===== src/rtl/wb_pkg.sv =====
// Shared Wishbone B3 encodings and arbiter state type.
package wb_pkg;

   typedef enum logic [2:0] {
      CtiClassic = 3'b000,
      CtiConst   = 3'b001,
      CtiIncr    = 3'b010,
      CtiEob     = 3'b111
   } cti_e;

   typedef enum logic [1:0] {
      BteLinear = 2'b00,
      BteWrap4  = 2'b01,
      BteWrap8  = 2'b10,
      BteWrap16 = 2'b11
   } bte_e;

   typedef enum logic {
      StIdle,
      StBusy
   } arb_state_e;

endpackage


===== src/rtl/rr_pick.sv =====
// Combinational round-robin picker: first requester after last_i, wrapping modulo NR_OF_WBM.
module rr_pick #(
   parameter int unsigned NR_OF_WBM = 4
) (
   input  logic [NR_OF_WBM-1:0]         req_i,
   input  logic [$clog2(NR_OF_WBM)-1:0] last_i,
   output logic [NR_OF_WBM-1:0]         pick_o,
   output logic                         any_o
);

   localparam int unsigned IW = $clog2(NR_OF_WBM);
   localparam logic [IW:0] NrW = NR_OF_WBM[IW:0];

   logic [IW:0]   sum;
   logic [IW-1:0] idx;

   always_comb begin
      pick_o = '0;
      any_o  = 1'b0;
      sum    = '0;
      idx    = '0;
      // Offset 1..N from last_i, so last_i itself is considered last.
      for (int unsigned i = 1; i <= NR_OF_WBM; i++) begin
         sum = {1'b0, last_i} + i[IW:0];
         if (sum >= NrW) begin
            sum = sum - NrW;
         end
         idx = sum[IW-1:0];
         if (!any_o && req_i[idx]) begin
            pick_o[idx] = 1'b1;
            any_o       = 1'b1;
         end
      end
   end

endmodule


===== src/rtl/wb_sdram_arbiter.sv =====
// Round-robin Wishbone B3 arbiter merging NR_OF_WBM masters onto one SDRAM controller port.
module wb_sdram_arbiter
   import wb_pkg::*;
#(
   parameter int unsigned NR_OF_WBM = 4,
   parameter int unsigned AW        = 30,
   parameter int unsigned DW        = 32
) (
   input  logic                    clk,
   input  logic                    rst_n,
   input  logic [NR_OF_WBM*DW-1:0] m_dat_i,
   input  logic [NR_OF_WBM*AW-1:0] m_adr_i,
   input  logic [NR_OF_WBM*4-1:0]  m_sel_i,
   input  logic [NR_OF_WBM*3-1:0]  m_cti_i,
   input  logic [NR_OF_WBM*2-1:0]  m_bte_i,
   input  logic [NR_OF_WBM-1:0]    m_we_i,
   input  logic [NR_OF_WBM-1:0]    m_cyc_i,
   input  logic [NR_OF_WBM-1:0]    m_stb_i,
   output logic [DW-1:0]           m_dat_o,
   output logic [NR_OF_WBM-1:0]    m_ack_o,
   output logic [DW-1:0]           s_dat_o,
   output logic [AW-1:0]           s_adr_o,
   output logic [3:0]              s_sel_o,
   output logic [2:0]              s_cti_o,
   output logic [1:0]              s_bte_o,
   output logic                    s_we_o,
   output logic                    s_cyc_o,
   output logic                    s_stb_o,
   input  logic [DW-1:0]           s_dat_i,
   input  logic                    s_ack_i,
   output logic [NR_OF_WBM-1:0]    gnt_o
);

   localparam int unsigned IW         = $clog2(NR_OF_WBM);
   localparam int unsigned LastRstInt = NR_OF_WBM - 1;
   localparam logic [IW-1:0] LastRst  = LastRstInt[IW-1:0];

   arb_state_e             state_q;
   logic [NR_OF_WBM-1:0]   gnt_q;
   logic [IW-1:0]          gidx_q;
   logic [IW-1:0]          last_q;
   logic [IW-1:0]          pick_last;
   logic [IW-1:0]          pick_idx;
   logic [NR_OF_WBM-1:0]   pick;
   logic                   pick_any;

   // While busy the owner is the reference, so at release it ranks lowest.
   assign pick_last = (state_q == StBusy) ? gidx_q : last_q;

   rr_pick #(
      .NR_OF_WBM(NR_OF_WBM)
   ) u_rr_pick (
      .req_i (m_cyc_i),
      .last_i(pick_last),
      .pick_o(pick),
      .any_o (pick_any)
   );

   always_comb begin
      pick_idx = '0;
      for (int k = 0; k < NR_OF_WBM; k++) begin
         if (pick[k]) begin
            pick_idx = k[IW-1:0];
         end
      end
   end

   always_ff @(posedge clk or negedge rst_n) begin
      if (!rst_n) begin
         state_q <= StIdle;
         gnt_q   <= '0;
         gidx_q  <= '0;
         last_q  <= LastRst;
      end else begin
         unique case (state_q)
            StIdle: begin
               if (pick_any) begin
                  state_q <= StBusy;
                  gnt_q   <= pick;
                  gidx_q  <= pick_idx;
               end
            end
            StBusy: begin
               if (!m_cyc_i[gidx_q]) begin
                  last_q <= gidx_q;
                  if (pick_any) begin
                     gnt_q  <= pick;
                     gidx_q <= pick_idx;
                  end else begin
                     state_q <= StIdle;
                     gnt_q   <= '0;
                  end
               end
            end
            default: begin
               state_q <= StIdle;
               gnt_q   <= '0;
            end
         endcase
      end
   end

   assign gnt_o = gnt_q;

   always_comb begin
      s_dat_o = '0;
      s_adr_o = '0;
      s_sel_o = '0;
      s_cti_o = '0;
      s_bte_o = '0;
      s_we_o  = 1'b0;
      s_cyc_o = 1'b0;
      s_stb_o = 1'b0;
      for (int k = 0; k < NR_OF_WBM; k++) begin
         if (gnt_q[k]) begin
            s_dat_o = m_dat_i[k*DW +: DW];
            s_adr_o = m_adr_i[k*AW +: AW];
            s_sel_o = m_sel_i[k*4 +: 4];
            s_cti_o = m_cti_i[k*3 +: 3];
            s_bte_o = m_bte_i[k*2 +: 2];
            s_we_o  = m_we_i[k];
            s_cyc_o = m_cyc_i[k];
            s_stb_o = m_stb_i[k];
         end
      end
   end

   assign m_ack_o = {NR_OF_WBM{s_ack_i}} & gnt_q;
   assign m_dat_o = s_dat_i;

endmodule


===== config.mk =====
export PLATFORM = ihp-sg13g2
export DESIGN_NAME = wb_sdram_arbiter
export DESIGN_NICKNAME = d
export VERILOG_FILES = /design/src/rtl/wb_pkg.sv /design/src/rtl/rr_pick.sv /design/src/rtl/wb_sdram_arbiter.sv
export SDC_FILE = /design/constraint.sdc
export NUM_CORES = 1
export LEC_CHECK = 0
export CORE_AREA = 18 18 135 138
export CTS_BUF_LIST = sg13g2_buf_4
export CTS_CLUSTER_DIAMETER = 40
export DETAILED_ROUTE_END_ITERATION = 6
export DIE_AREA = 0 0 153 156
export DONT_BUFFER_PORTS = 1
export PLACE_DENSITY_LB_ADDON = 0.15
export RECOVER_POWER = 100
export SETUP_SLACK_MARGIN = 0.3
export SYNTH_ARGS = -nofsm -noshare
export SYNTH_HDL_FRONTEND = slang
export SYNTH_SLANG_ARGS = --single-unit

===== constraint.sdc =====
create_clock -name clk -period 1.1 [get_ports clk]
set_input_delay 0.11 -clock clk [delete_from_list [all_inputs] [get_ports clk]]
set_output_delay 0.11 -clock clk [all_outputs]
set_load 0.1 [all_outputs]

# Word-level counts from Yosys, hierarchy flattened
# Index checks and enable logic that the tools add are counted.
# classes
add_sub_neg,8
magnitude_cmp,13
eq_ne,2
n_mux,76
bitwise_logic,6
n_reduce_logical,12
# op_table
op,n
32-bit two-way mux,4
30-bit two-way mux,4
4-bit two-way mux,11
1-bit two-way mux,28
2-bit two-way mux,13
"2-bit by 3-bit < comparator with 1-bit output, second input constant",5
"3-bit >= comparator, second input constant",4
3-bit two-way mux,4
4-bit bitwise OR,3
1-bit binary-select mux with 2-bit select,5
1-bit demux with 2-bit select,4
"2-bit by 1-bit >= comparator with 1-bit output, second input constant",4
4-bit case mux with 2 select lines,1
"2-bit by 1-bit subtractor with 2-bit output, second input constant",4
1-bit logical AND,7
"2-bit by 2-bit adder with 3-bit output, second input constant",2
4-bit AND,1
"2-bit != test, second input constant",2
2-bit case mux with 2 select lines,1
2-bit AND reduction,2
"2-bit by 1-bit adder with 3-bit output, second input constant",1
"2-bit by 3-bit adder with 3-bit output, second input constant",1
1-bit zero test,3
1-bit NOT,2
1-bit case mux with 2 select lines,1
# word_totals
reg_bits,9
inputBits,331
out_inout_bits,114
elab_cells,121

# Longest topological paths before layout
# Gate-level depths: netlist (run 1).
# depth
word_depth,22
ltp_mapped,8
ltp_nobuf,6

# By module
# From an unflattened synthesis (run 1), not the netlist that was laid out.
# unflattened
hier_cells,455
hier_area_um2,5297.0
# by_module_without_submodules
mod,instances,cells_per_inst,area_per_inst_um2,seq_area_each_um2
wb_sdram_arbiter,1,431,5082.9,440.9
rr_pick,1,24,214.1,0.0

# Least setup slack after synthesis (run 1)
# Ideal clock, no wire load.
# synth_timing
path_kind,reg2out
start,reg gnt_q[0] (netlist: gnt_o[0])
end,out s_adr_o[0]
arrival_ps,1805
t_required_ps,990
slack_ps,-815
stages_incl_launch_ff,8
path_buffers,2
cell_sequence,dfrbpq_1 > nor2b_1 > buf_2 > buf_2 > a22oi_1 > nor2_1 > a21oi_1 > o21ai_1
# synth_via
elab_chain_cells,4
# synth_lines
element,line,text
from (decl),wb_sdram_arbiter.sv:39,logic [NR_OF_WBM-1:0] gnt_q;
from (signal assigned),wb_sdram_arbiter.sv:79,gnt_q <= pick;
from (signal assigned),wb_sdram_arbiter.sv:87,gnt_q <= pick;
30-bit two-way mux (4 in a row),wb_sdram_arbiter.sv:115,if (gnt_q[k]) begin
to (decl),wb_sdram_arbiter.sv:22,"output logic [AW-1:0] s_adr_o,"
# No other way between the ends.

# Worst setup path after layout (run 1)
# layout_timing
start,reg gnt_q[0] (netlist: gnt_o[0])
end,out s_cti_o[2]
# layout_via
elab_chain_cells,4
# layout_lines
element,line,text
3-bit two-way mux (4 in a row),wb_sdram_arbiter.sv:115,
to (decl),wb_sdram_arbiter.sv:24,"output logic [2:0] s_cti_o,"
# No other way between the ends.

==> results.md, run 1 <==
* Status: complete, but fails checks
* Failing checks: setup timing
* Initial antenna violation count at 0
* Multi-input gate area at 3890 um2
* Crit path from: gnt_o[0]
* DP HPWL at 20.1 mm
* Seq. cell area at 450 um2
* Vias in the first global route at 3952
* Filler cells at 765
* # diodes at 0
* Syn Nets at 855
* CTS clock-pin slew for the worst setup and hold paths at 0.04 ns
* Power per cell area at 1950 nW/um2
* Seq/Total Area, Yosys at 8.91%
* CP dominant cell by count: buf_8
* Metal3 wire length at 10.9 mm
* Routed Antenna Nets at 0
* Avg Inst Size Synth at 9.45 um2
* Post-DR wirelength/cell at 35.7 um
* CP startpoint kind: flip-flop
* #FFs+latches synth at 9
* Cell family with most CP delay: buffers and inverters
* GRT Resource Usage Total at 12.0%
* H-tree depth at 1
* Post-route DRC at 0
* Hold slack at 0.0403 ns
* Worst slew pin tran at 0.335 ns
* Critical Path Fanout Max at 6
* Final hold violation count at 0
* Fin. max-slew vios at 0
* Pins over their fanout limit at 0
* RD Place Congestion at 0.679
* CTS Root Cell: buf_4
* Final-stage net count at 984
* Setup crit end kind: output port
* Library cells used by synthesis at 27
* Die Area at 23900 um2
* Final setup viols at 75
* Layout overhead on the synthesized area at 70.1%
* Largest net degree at the start of global routing at 10
* Detailed Routing Iterations Pass 1 at 5
* Netlist Area Pre-Place at 4950 um2
* Minimum clock period at 1.35 ns
* Final Power at 16.4 mW
* Critical path data arrival time at 1.24 ns
* DR iter-0 viols at 283
* Share of cells above drive strength 1 at 28.7%
* Worst hold path type: primary input to asynchronous set/reset pin
* Max Cap Viol at 0
* CP required at 0.99 ns
* CTS buffer count at 3
* Clock sink count at 9
* Die width at 153 um
* Worst R2R Start: state_q
* Vias per cell at 6.52
* Grt ovf at 0
* Final period util at 123%
* PnR worst setup slack at -0.252 ns
* Number of cell rows at 31
* Worst path bufs/invs at 4
* Via count at 4248
* Clock latency on the worst-skew pair at 0.16 ns
* Post-Syn Instances at 524
* Clk buf depth at 2
* Core Area at 13700 um2
* Routed wire length at 23.3 mm
* Unrepaired setup endpoints after global routing: yes
* Crit-path cells: nor2b_2, buf_8, buf_1, buf_8, a22oi_1, nor2_1, a21oi_2, o21ai_1, buf_8
* Max IR drop VDD at 31.4 mV
* Port bufs at 0
* CTS tree: built
* Worst Clk Skew at 0.00160 ns
* Io pins at 445
* Routed Metal2 length at 11.5 mm
* Peak Freq at 0.740 GHz
* Yosys warns at 1
* Classification of the worst setup path: flip-flop to output port
* Well tap count at 0
* WL Metal4 at 935 um
* First-pass GRT wire length at 31.8 mm
* Starting density of the core at 36.2%
* Leakage power at 430 nW
* CP max stage cell: dfrbpq_2
* Hold buffer count at cts at 0
* Slowest cell delay on critical path at 0.18 ns
* Slew headroom at 86.7%
* Die H at 156 um
* Post-route core utilization at 61.6%
-- what timing repair did --
action	CTS	global route
pin swaps	64	82
resized for setup	62	54
endpoints found under the setup margin	89	89
setup buffers	21	16
-- path summary, 6_finish.rpt --
check                      depth (start not counted)  slack, ns         end
setup reg to reg                                   8      -0.01   gidx_q[0]
setup / recovery                                   9      -0.25  s_cti_o[2]
max in group asynchronous                          0       1.04    gnt_o[0]
min in group clk                                   2       0.10     state_q
hold / removal                                     0       0.04   last_q[0]
hold reg to reg                                    2       0.29   last_q[0]
-- per-stage QoR --
stage | TNS (ns) | setup WS [ns] | instance area, um2 | cells
floorplan | -44.32 | -0.610 | 5390 | 524
global placement | -0.625 | -0.0642 | 7110 | 610
detailed placement | -1.63 | -0.115 | 7120 | 611
CTS | -14.14 | -0.248 | 7890 | 636
global route | -21.26 | -0.344 | 8420 | 652
finish | -14.35 | -0.252 | 8420 | 652
-- cell usage after synthesis --
library cell | instances | area, um2
o21ai_1 | 83 | 753
nand2_1 | 81 | 588
a21oi_1 | 78 | 708
nor2_1 | 77 | 559
a22oi_1 | 73 | 792
buf_1 | 70 | 508
buf_2 | 15 | 136
dfrbpq_1 | 9 | 441
and2_1 | 7 | 63.5
inv_1 | 6 | 32.7
mux2_1 | 5 | 90.7
buf_4 | 3 | 43.5
nand2b_1 | 3 | 27.2
a21oi_2 | 1 | 14.5
a221oi_1 | 1 | 14.5
and3_1 | 1 | 12.7
buf_8 | 1 | 23.6
mux4_1 | 1 | 38.1
nand2b_2 | 1 | 14.5
nand3_1 | 1 | 9.07
nand3b_1 | 1 | 12.7
nand4_1 | 1 | 10.9
nor2b_1 | 1 | 9.07
nor3_1 | 1 | 9.07
nor4_1 | 1 | 10.9
or2_2 | 1 | 10.9
xnor2_1 | 1 | 14.5
-- area by class of cell --
cell class                      instances  share of cell area (%)
Timing Repair Buffer                  213                    47.4
Multi-Input combinational cell        420                    46.2
Sequential cell                         9                    5.34
Clock buffer                            3                   0.517
Inverter                                6                   0.388
Clock inverter                          1                  0.0647
-- report_power, final --
part           total, mW  internal (mW)  switching [mW]
Sequential         0.731          0.641          0.0892
Clock              0.170          0.102          0.0676
Combinational       15.5           6.17            9.38
Total               16.4           6.91            9.53
-- per-layer routing --
layer   part of all wire (%)  global-route usage (%)
Metal5                     0                       0
Metal4                   4.0                   0.217
Metal2                    49                    29.7
Metal3                    47                    19.6
-- cell families (layout without fill, tap and decap cells) --
group | after synthesis | in the layout | share of synthesized area [%]
AO/OA/AOI/OAI | 236 | 236 | 46.1
AND/OR/NAND/NOR | 177 | 177 | 27.0
buffers and inverters | 95 | 223 | 15.0
flip-flops | 9 | 9 | 8.91
multiplexers | 6 | 6 | 2.60
XOR/XNOR | 1 | 1 | 0.293
-- registers in the layout (all words and copies together) (netlist names) --
register  flops
gidx_q        2
gnt_o         4
last_q        2
state_q       1
-- cell usage in the layout (no fill, tap or decap), types with 2 or more instances in the layout --
cell type,netlist,final
a21oi_1,78,65
a21oi_2,1,14
buf_4,3,7
nand2_2,0,3
mux2_1,5,5
dfrbpq_2,0,5
buf_16,0,20
buf_8,1,99
buf_2,15,22
inv_1,6,7
dfrbpq_1,9,4
nand2_1,81,78
nor2_1,77,69
a22oi_1,73,73
and2_2,0,5
nand2b_1,3,2
nand2b_2,1,2
nor2_2,0,8
and2_1,7,2
o21ai_1,83,83
buf_1,70,68
Power figures use the tool's default switching activity.
==> inputs of run 2 (changes only) <==
CELL_PAD_IN_SITES_DETAIL_PLACEMENT = 1   (was not set)
CELL_PAD_IN_SITES_GLOBAL_PLACEMENT = 2   (was not set)
CORE_AREA = 18 18 152 155   (was 18 18 135 138)
DIE_AREA = 0 0 170 173   (was 0 0 153 156)
==> run 2 against run 1 <==
Effect of this change:
- the flow still finishes with violations (setup timing)
- clock skew fell by 0.00097 ns
- sequential share of layout area barely moved
- non-clock buffer count fell by 3
- combinational power about the same
- clock power about the same
==> results.md, run 2 (synthesis results as in run 1) <==
* Status: complete, but fails checks (unchanged)
* Failing checks: setup timing (unchanged)
* Largest register FFs at 4 (unchanged)
* Routed Antenna Nets at 0 (unchanged)
* Worst hold path type: primary input to asynchronous set/reset pin (unchanged)
* Reg2reg path depth at 8 (unchanged)
* Critical path data arrival time at 1.30 ns (was 1.24 ns)
* Final Power at 16.4 mW (about the same)
* Layout overhead on the synthesized area at 68.5% (was 70.1%)
* Port bufs at 0 (unchanged)
* Starting density of the core at 27.3% (was 36.2%)
* Die Area at 29400 um2 (was 23900 um2)
* Slew headroom at 88.1% (was 86.7%)
* Worst R2R Start: gidx_q[0] (was state_q)
* Final setup viols at 74 (was 75)
* Die width at 170 um (was 153 um)
* Well tap count at 0 (unchanged)
* Routed wire length at 24.9 mm (was 23.3 mm)
* Grt ovf at 0 (unchanged)
* Share of cells above drive strength 1 at 31.7% (was 28.7%)
* Die H at 173 um (was 156 um)
* CTS Root Cell: buf_4 (unchanged)
* Minimum clock period at 1.41 ns (was 1.35 ns)
* Core Area at 18200 um2 (was 13700 um2)
* Initial antenna violation count at 0 (unchanged)
* Hold buffer count at cts at 0 (unchanged)
* Detailed Routing Iterations Pass 1 at 4 (was 5)
* Worst Clk Skew at 0.000632 ns (was 0.00160 ns)
* Worst slew pin tran at 0.298 ns (was 0.335 ns)
* Unrepaired setup endpoints after global routing: yes (unchanged)
* Max Cap Viol at 0 (unchanged)
* Max IR drop VDD at 48.3 mV (was 31.4 mV)
* Most frequent cells in the layout: 104 x buf_8, 83 x o21ai_1, 78 x nand2_1, 73 x a22oi_1, 66 x nor2_1 (was 99 x buf_8, 83 x o21ai_1, 78 x nand2_1, 73 x a22oi_1, 69 x nor2_1)
* Number of cell rows at 36 (was 31)
* CTS clock-pin slew for the worst setup and hold paths at 0.04 ns (about the same)
* Power per cell area at 1960 nW/um2 (was 1950 nW/um2)
* Clock latency on the worst-skew pair at 0.16 ns (about the same)
* Peak Freq at 0.708 GHz (was 0.740 GHz)
* Final period util at 128% (was 123%)
* Clk buf depth at 2 (unchanged)
* Setup crit end kind: output port (unchanged)
* Post-route DRC at 0 (unchanged)
* PnR worst setup slack at -0.313 ns (was -0.252 ns)
* CTS tree: built (unchanged)
* R2R Setup Slk at 0.02 ns (was -0.01 ns)
* Vias in the first global route at 4158 (was 3952)
* Io pins at 445 (unchanged)
* RR Endpoint: gnt_o[2] (was gidx_q[0])
* Leakage power at 651 nW (was 430 nW)
* DR iter-0 viols at 272 (was 283)
* Via count at 4135 (was 4248)
* Fin. max-slew vios at 0 (unchanged)
* CP startpoint kind: flip-flop (unchanged)
* Critical Path Fanout Max at 7 (was 6)
* RD Place Congestion at 0.657 (was 0.679)
* Post-DR wirelength/cell at 38.4 um (was 35.7 um)
* # diodes at 0 (unchanged)
* CP required at 0.99 ns (about the same)
* Final-stage net count at 981 (was 984)
* First-pass GRT wire length at 34.2 mm (was 31.8 mm)
* Crit path from: gnt_o[0] (unchanged)
* Final hold violation count at 0 (unchanged)
* Classification of the worst setup path: flip-flop to output port (unchanged)
* GRT Resource Usage Total at 10.4% (was 12.0%)
* Commonest non-fill, non-tap cell in the layout: buf_8 (unchanged)
* CTS buffer count at 3 (unchanged)
* Vias per cell at 6.37 (was 6.52)
* H-tree depth at 1 (unchanged)
* Clock sink count at 9 (unchanged)
* Setup_tns at -16.90 ns (was -14.35 ns)
* Largest net degree at the start of global routing at 10 (unchanged)
* Pins over their fanout limit at 0 (unchanged)
* DP HPWL at 21.8 mm (was 20.1 mm)
run 2: worst max path at each step:
stage / endpoint / cells past startpoint
global route: s_adr_o[29] / 9
finish: s_adr_o[29] / 9
CTS: s_dat_o[3] / 9
detailed placement: s_adr_o[9] / 9
global placement: s_adr_o[10] / 9
floorplan: s_adr_o[0] / 7
run 2: metrics by stage:
stage | worst slack [ns] | utilization (%) | area [um2] | hold slack [ns] | std cells
final | -0.313 | 45.9 | 8340 | 0.0409 | 649
after global routing | -0.406 | 45.9 | 8340 | 0.0330 | 649
after global placement | -0.0610 | 40.5 | 7350 | 0.211 | 621
after floorplan | -0.610 | - | 5390 | 0.207 | 524
after detailed placement | -0.125 | 40.5 | 7350 | 0.210 | 621
after CTS | -0.276 | 43.9 | 7960 | 0.0394 | 639
run 2: report_power, final:
part	switching [mW]	internal, mW
logic	9.44	6.06
clock network	0.0674	0.102
registers	0.0752	0.641
total	9.59	6.80
run 2: area by class of cell:
cell class / count / area [um2]
multi-input combinational: 420 / 3930
fill: 1352 / 9820
clock buffer: 3 / 43.5
inverter: 6 / 34.5
clock inverter: 1 / 5.44
sequential: 9 / 450
timing repair buffer: 210 / 3880
run 2: critical path, stage by stage, from the launching register on:
cell      delay (ns)
dfrbpq_2        0.19
nor2b_2         0.16
buf_8           0.13
buf_2           0.09
buf_8           0.07
a22oi_1         0.07
nor2_1          0.09
a21oi_1         0.05
o21ai_1         0.15
buf_8           0.15
run 2: routing by layer:
metal / wire length [um] / share of wire (%) / track usage [%] / vias to the layer above
Metal2: 12800 / 51 / 24.8 / 2006
Metal3: 11900 / 48 / 17.3 / 50
Metal4: 303 / 1.2 / 0 / 0
Metal1: - / - / - / 2079
Metal5: 0 / 0 / 0 / -
run 2: repair_timing:
action                                  4_1_cts  5_1_grt
hold endpoints to repair                      0        0
setup buffers                                14       10
resized for setup                            57       44
endpoints found under the setup margin       89       89
pin swaps                                    62       66
==> inputs of run 3 (changes only) <==
CELL_PAD_IN_SITES_GLOBAL_PLACEMENT = 1   (was 2)
CORE_AREA = 18 18 134 137   (was 18 18 152 155)
DIE_AREA = 0 0 152 155   (was 0 0 170 173)
==> run 3 against run 2 <==
Effect of this change:
- the run still ends with setup timing unresolved
- clock-buffer cell count unchanged
- via count grew 2.3%
- critical path depth stayed put
- register-to-register slack worse by 0.10 ns
- first-iteration DRC count decreased by 29%
- die area is 20% lower
- core utilization grew 17 points
- clock power is 14% higher
- cell area is 1.7% higher
- worst hold slack worse by 0.012 ns
- critical path type unchanged
==> results.md, run 3 (synthesis results as in run 1) <==
* Pins over their fanout limit at 0 (unchanged)
* Post-route DRC at 0 (unchanged)
* Setup WS pre-CTS at -0.108 ns (was -0.125 ns)
* RD Place Congestion at 0.705 (was 0.657)
* CTS buffer count at 3 (unchanged)
* Cell family with most CP delay: buffers and inverters (unchanged)
* First-pass GRT wire length at 34.6 mm (was 34.2 mm)
* Core Area at 13600 um2 (was 18200 um2)
* CP startpoint kind: flip-flop (unchanged)
* Vias per cell at 6.64 (was 6.37)
* Final-stage net count at 969 (was 981)
* CTS Root Cell: buf_4 (unchanged)
* PnR worst setup slack at -0.357 ns (was -0.313 ns)
* Vias in the first global route at 4192 (was 4158)
* DP HPWL at 21.6 mm (was 21.8 mm)
* Commonest non-fill, non-tap cell in the layout: buf_8 (unchanged)
* Worst path bufs/invs at 4 (unchanged)
* Worst slew pin tran at 0.322 ns (was 0.298 ns)
* Clock latency on the worst-skew pair at 0.17 ns (was 0.16 ns)
* Max Cap Viol at 0 (unchanged)
* Largest register FFs at 4 (unchanged)
* Failing checks: setup timing (unchanged)
* Unrepaired setup endpoints after global routing: yes (unchanged)
* Port bufs at 0 (unchanged)
* Setup_tns at -19.80 ns (was -16.90 ns)
* Largest net degree at the start of global routing at 10 (unchanged)
* Cell area after placement at 7270 um2 (was 7350 um2)
* Max IR drop VDD at 22.5 mV (was 48.3 mV)
* Initial antenna violation count at 0 (unchanged)
* Setup crit end kind: output port (unchanged)
* Clock sink count at 9 (unchanged)
* Clk buf depth at 2 (unchanged)
* Fin. max-slew vios at 0 (unchanged)
* CTS clock-pin slew for the worst setup and hold paths at 0.04 ns (about the same)
* Leakage power at 359 nW (was 651 nW)
* Status: complete, but fails checks (unchanged)
* Die width at 152 um (was 170 um)
* Classification of the worst setup path: flip-flop to output port (unchanged)
* Most frequent cells in the layout: 116 x buf_8, 83 x o21ai_1, 78 x nand2_1, 73 x a22oi_1, 61 x nor2_1 (was 104 x buf_8, 83 x o21ai_1, 78 x nand2_1, 73 x a22oi_1, 66 x nor2_1)
* Critical Path Fanout Max at 8 (was 7)
* Power per cell area at 1990 nW/um2 (was 1960 nW/um2)
* Io pins at 445 (unchanged)
* Peak Freq at 0.686 GHz (was 0.708 GHz)
* Post-DR wirelength/cell at 40.0 um (was 38.4 um)
* CP required at 0.99 ns (about the same)
* Routed wire length at 25.5 mm (was 24.9 mm)
* Comb power frac at 94.5% (was 94.6%)
* Cell Count Post-Placement at 604 (was 621)
* Layout overhead on the synthesized area at 71.5% (was 68.5%)
* Number of cell rows at 31 (was 36)
* Fin cells at 637 (was 649)
* CTS tree: built (unchanged)
* Slowest cell delay on critical path at 0.19 ns (about the same)
* GRT Resource Usage Total at 13.2% (was 10.4%)
* Routed Antenna Nets at 0 (unchanged)
* Clock power share at 1.1% (was 1.0%)
* Starting density of the core at 36.5% (was 27.3%)
* Share of cells above drive strength 1 at 33.1% (was 31.7%)
* Slew headroom at 87.2% (was 88.1%)
* Die Area at 23600 um2 (was 29400 um2)
* Critical path data arrival time at 1.35 ns (was 1.30 ns)
* Design Area, Final at 8490 um2 (was 8340 um2)
* Detailed Routing Iterations Pass 1 at 4 (unchanged)
* Final setup viols at 77 (was 74)
* Crit-path cells: nor2b_2, buf_2, buf_8, buf_16, a22oi_1, nor2_1, a21oi_1, o21ai_1, buf_8 (was nor2b_2, buf_8, buf_2, buf_8, a22oi_1, nor2_1, a21oi_1, o21ai_1, buf_8)
* Via count at 4231 (was 4135)
* CP max stage cell: dfrbpq_2 (unchanged)
* Switching Fraction at 58.1% (was 58.5%)
* CP dominant cell by count: buf_8 (unchanged)
* # diodes at 0 (unchanged)
* H-tree depth at 1 (unchanged)
* Minimum clock period at 1.46 ns (was 1.41 ns)
* DR iter-0 viols at 193 (was 272)
* Worst hold path type: primary input to asynchronous set/reset pin (unchanged)
* Final period util at 132% (was 128%)
* Switching power of the nets at 9.81 mW (was 9.59 mW)
* Die H at 155 um (was 173 um)
* Sequential share of power at 4.4% (about the same)
* Worst Clk Skew at 0.00126 ns (was 0.000632 ns)
* Well tap count at 0 (unchanged)
* Final hold violation count at 0 (unchanged)
* Internal power at 7.06 mW (was 6.80 mW)
* Grt ovf at 0 (unchanged)
run 3: cell types whose count changed in the layout (fill, tap and decap cells not counted), sizes merged:
cell,previous run,this run
buf,213,201
run 3: power by group through the flow:
stage                     combinational, mW  clock [mW]  sequential [mW]
after global routing                   16.5       0.204            0.753
final                                  15.9       0.193            0.740
after CTS                              15.0       0.182            0.741
after floorplan                        9.34           0            0.907
after global placement                 14.0           0            0.743
after detailed placement               14.3           0            0.749
run 3: final timing paths:
kind | from | end | slack (ns) | cells past startpoint
worst max-delay path | gnt_o[0] | s_dat_o[19] | -0.36 | 9
worst min-delay path | rst_n | gnt_o[0] | 0.03 | 0
worst max register to register | gidx_q[0] | gnt_o[2] | -0.08 | 7
worst min register to register | last_q[0] | last_q[0] | 0.29 | 2
max in group asynchronous | rst_n | gidx_q[1] | 1.05 | 0
min in group clk | m_cyc_i[2] | state_q | 0.08 | 2
run 3: area by class of cell:
type	count	area, um2
sequential	9	452
clock buffer	3	43.5
clock inverter	1	5.44
multi-input combinational	420	3950
timing repair buffer	198	4000
inverter	6	34.5
fill	953	5070
run 3: repair_timing:
item | in CTS | in global routing
gates resized for setup | 48 | 70
hold buffers | 0 | 0
endpoints found under the setup margin | 88 | 89
gates cloned | 0 | 0
pin swaps | 55 | 73
setup buffers | 16 | 13
run 3: per-stage QoR:
step                      hold WS [ns]  util, %  total power [mW]
after global placement           0.211     53.6              14.8
after detailed placement         0.211     53.6              15.0
after floorplan                  0.207        -              10.2
after global routing            0.0250     62.6              17.5
final                           0.0292     62.6              16.9
after CTS                       0.0347     58.1              16.0
run 3: worst register-to-register path: cells and delay by family (launching register included):
kind,cells,stage delay [ns]
buffers and inverters,1,0.08
AO/OA/AOI/OAI,2,0.17
AND/OR/NAND/NOR,4,0.59
flip-flops,1,0.22
run 3: per-layer routing:
layer	track usage [%]	wire, um	vias up
Metal3	20.5	11300	98
Metal4	0.455	579	0
Metal1	-	-	2048
Metal2	33.9	13600	2085
Metal5	0	0	-
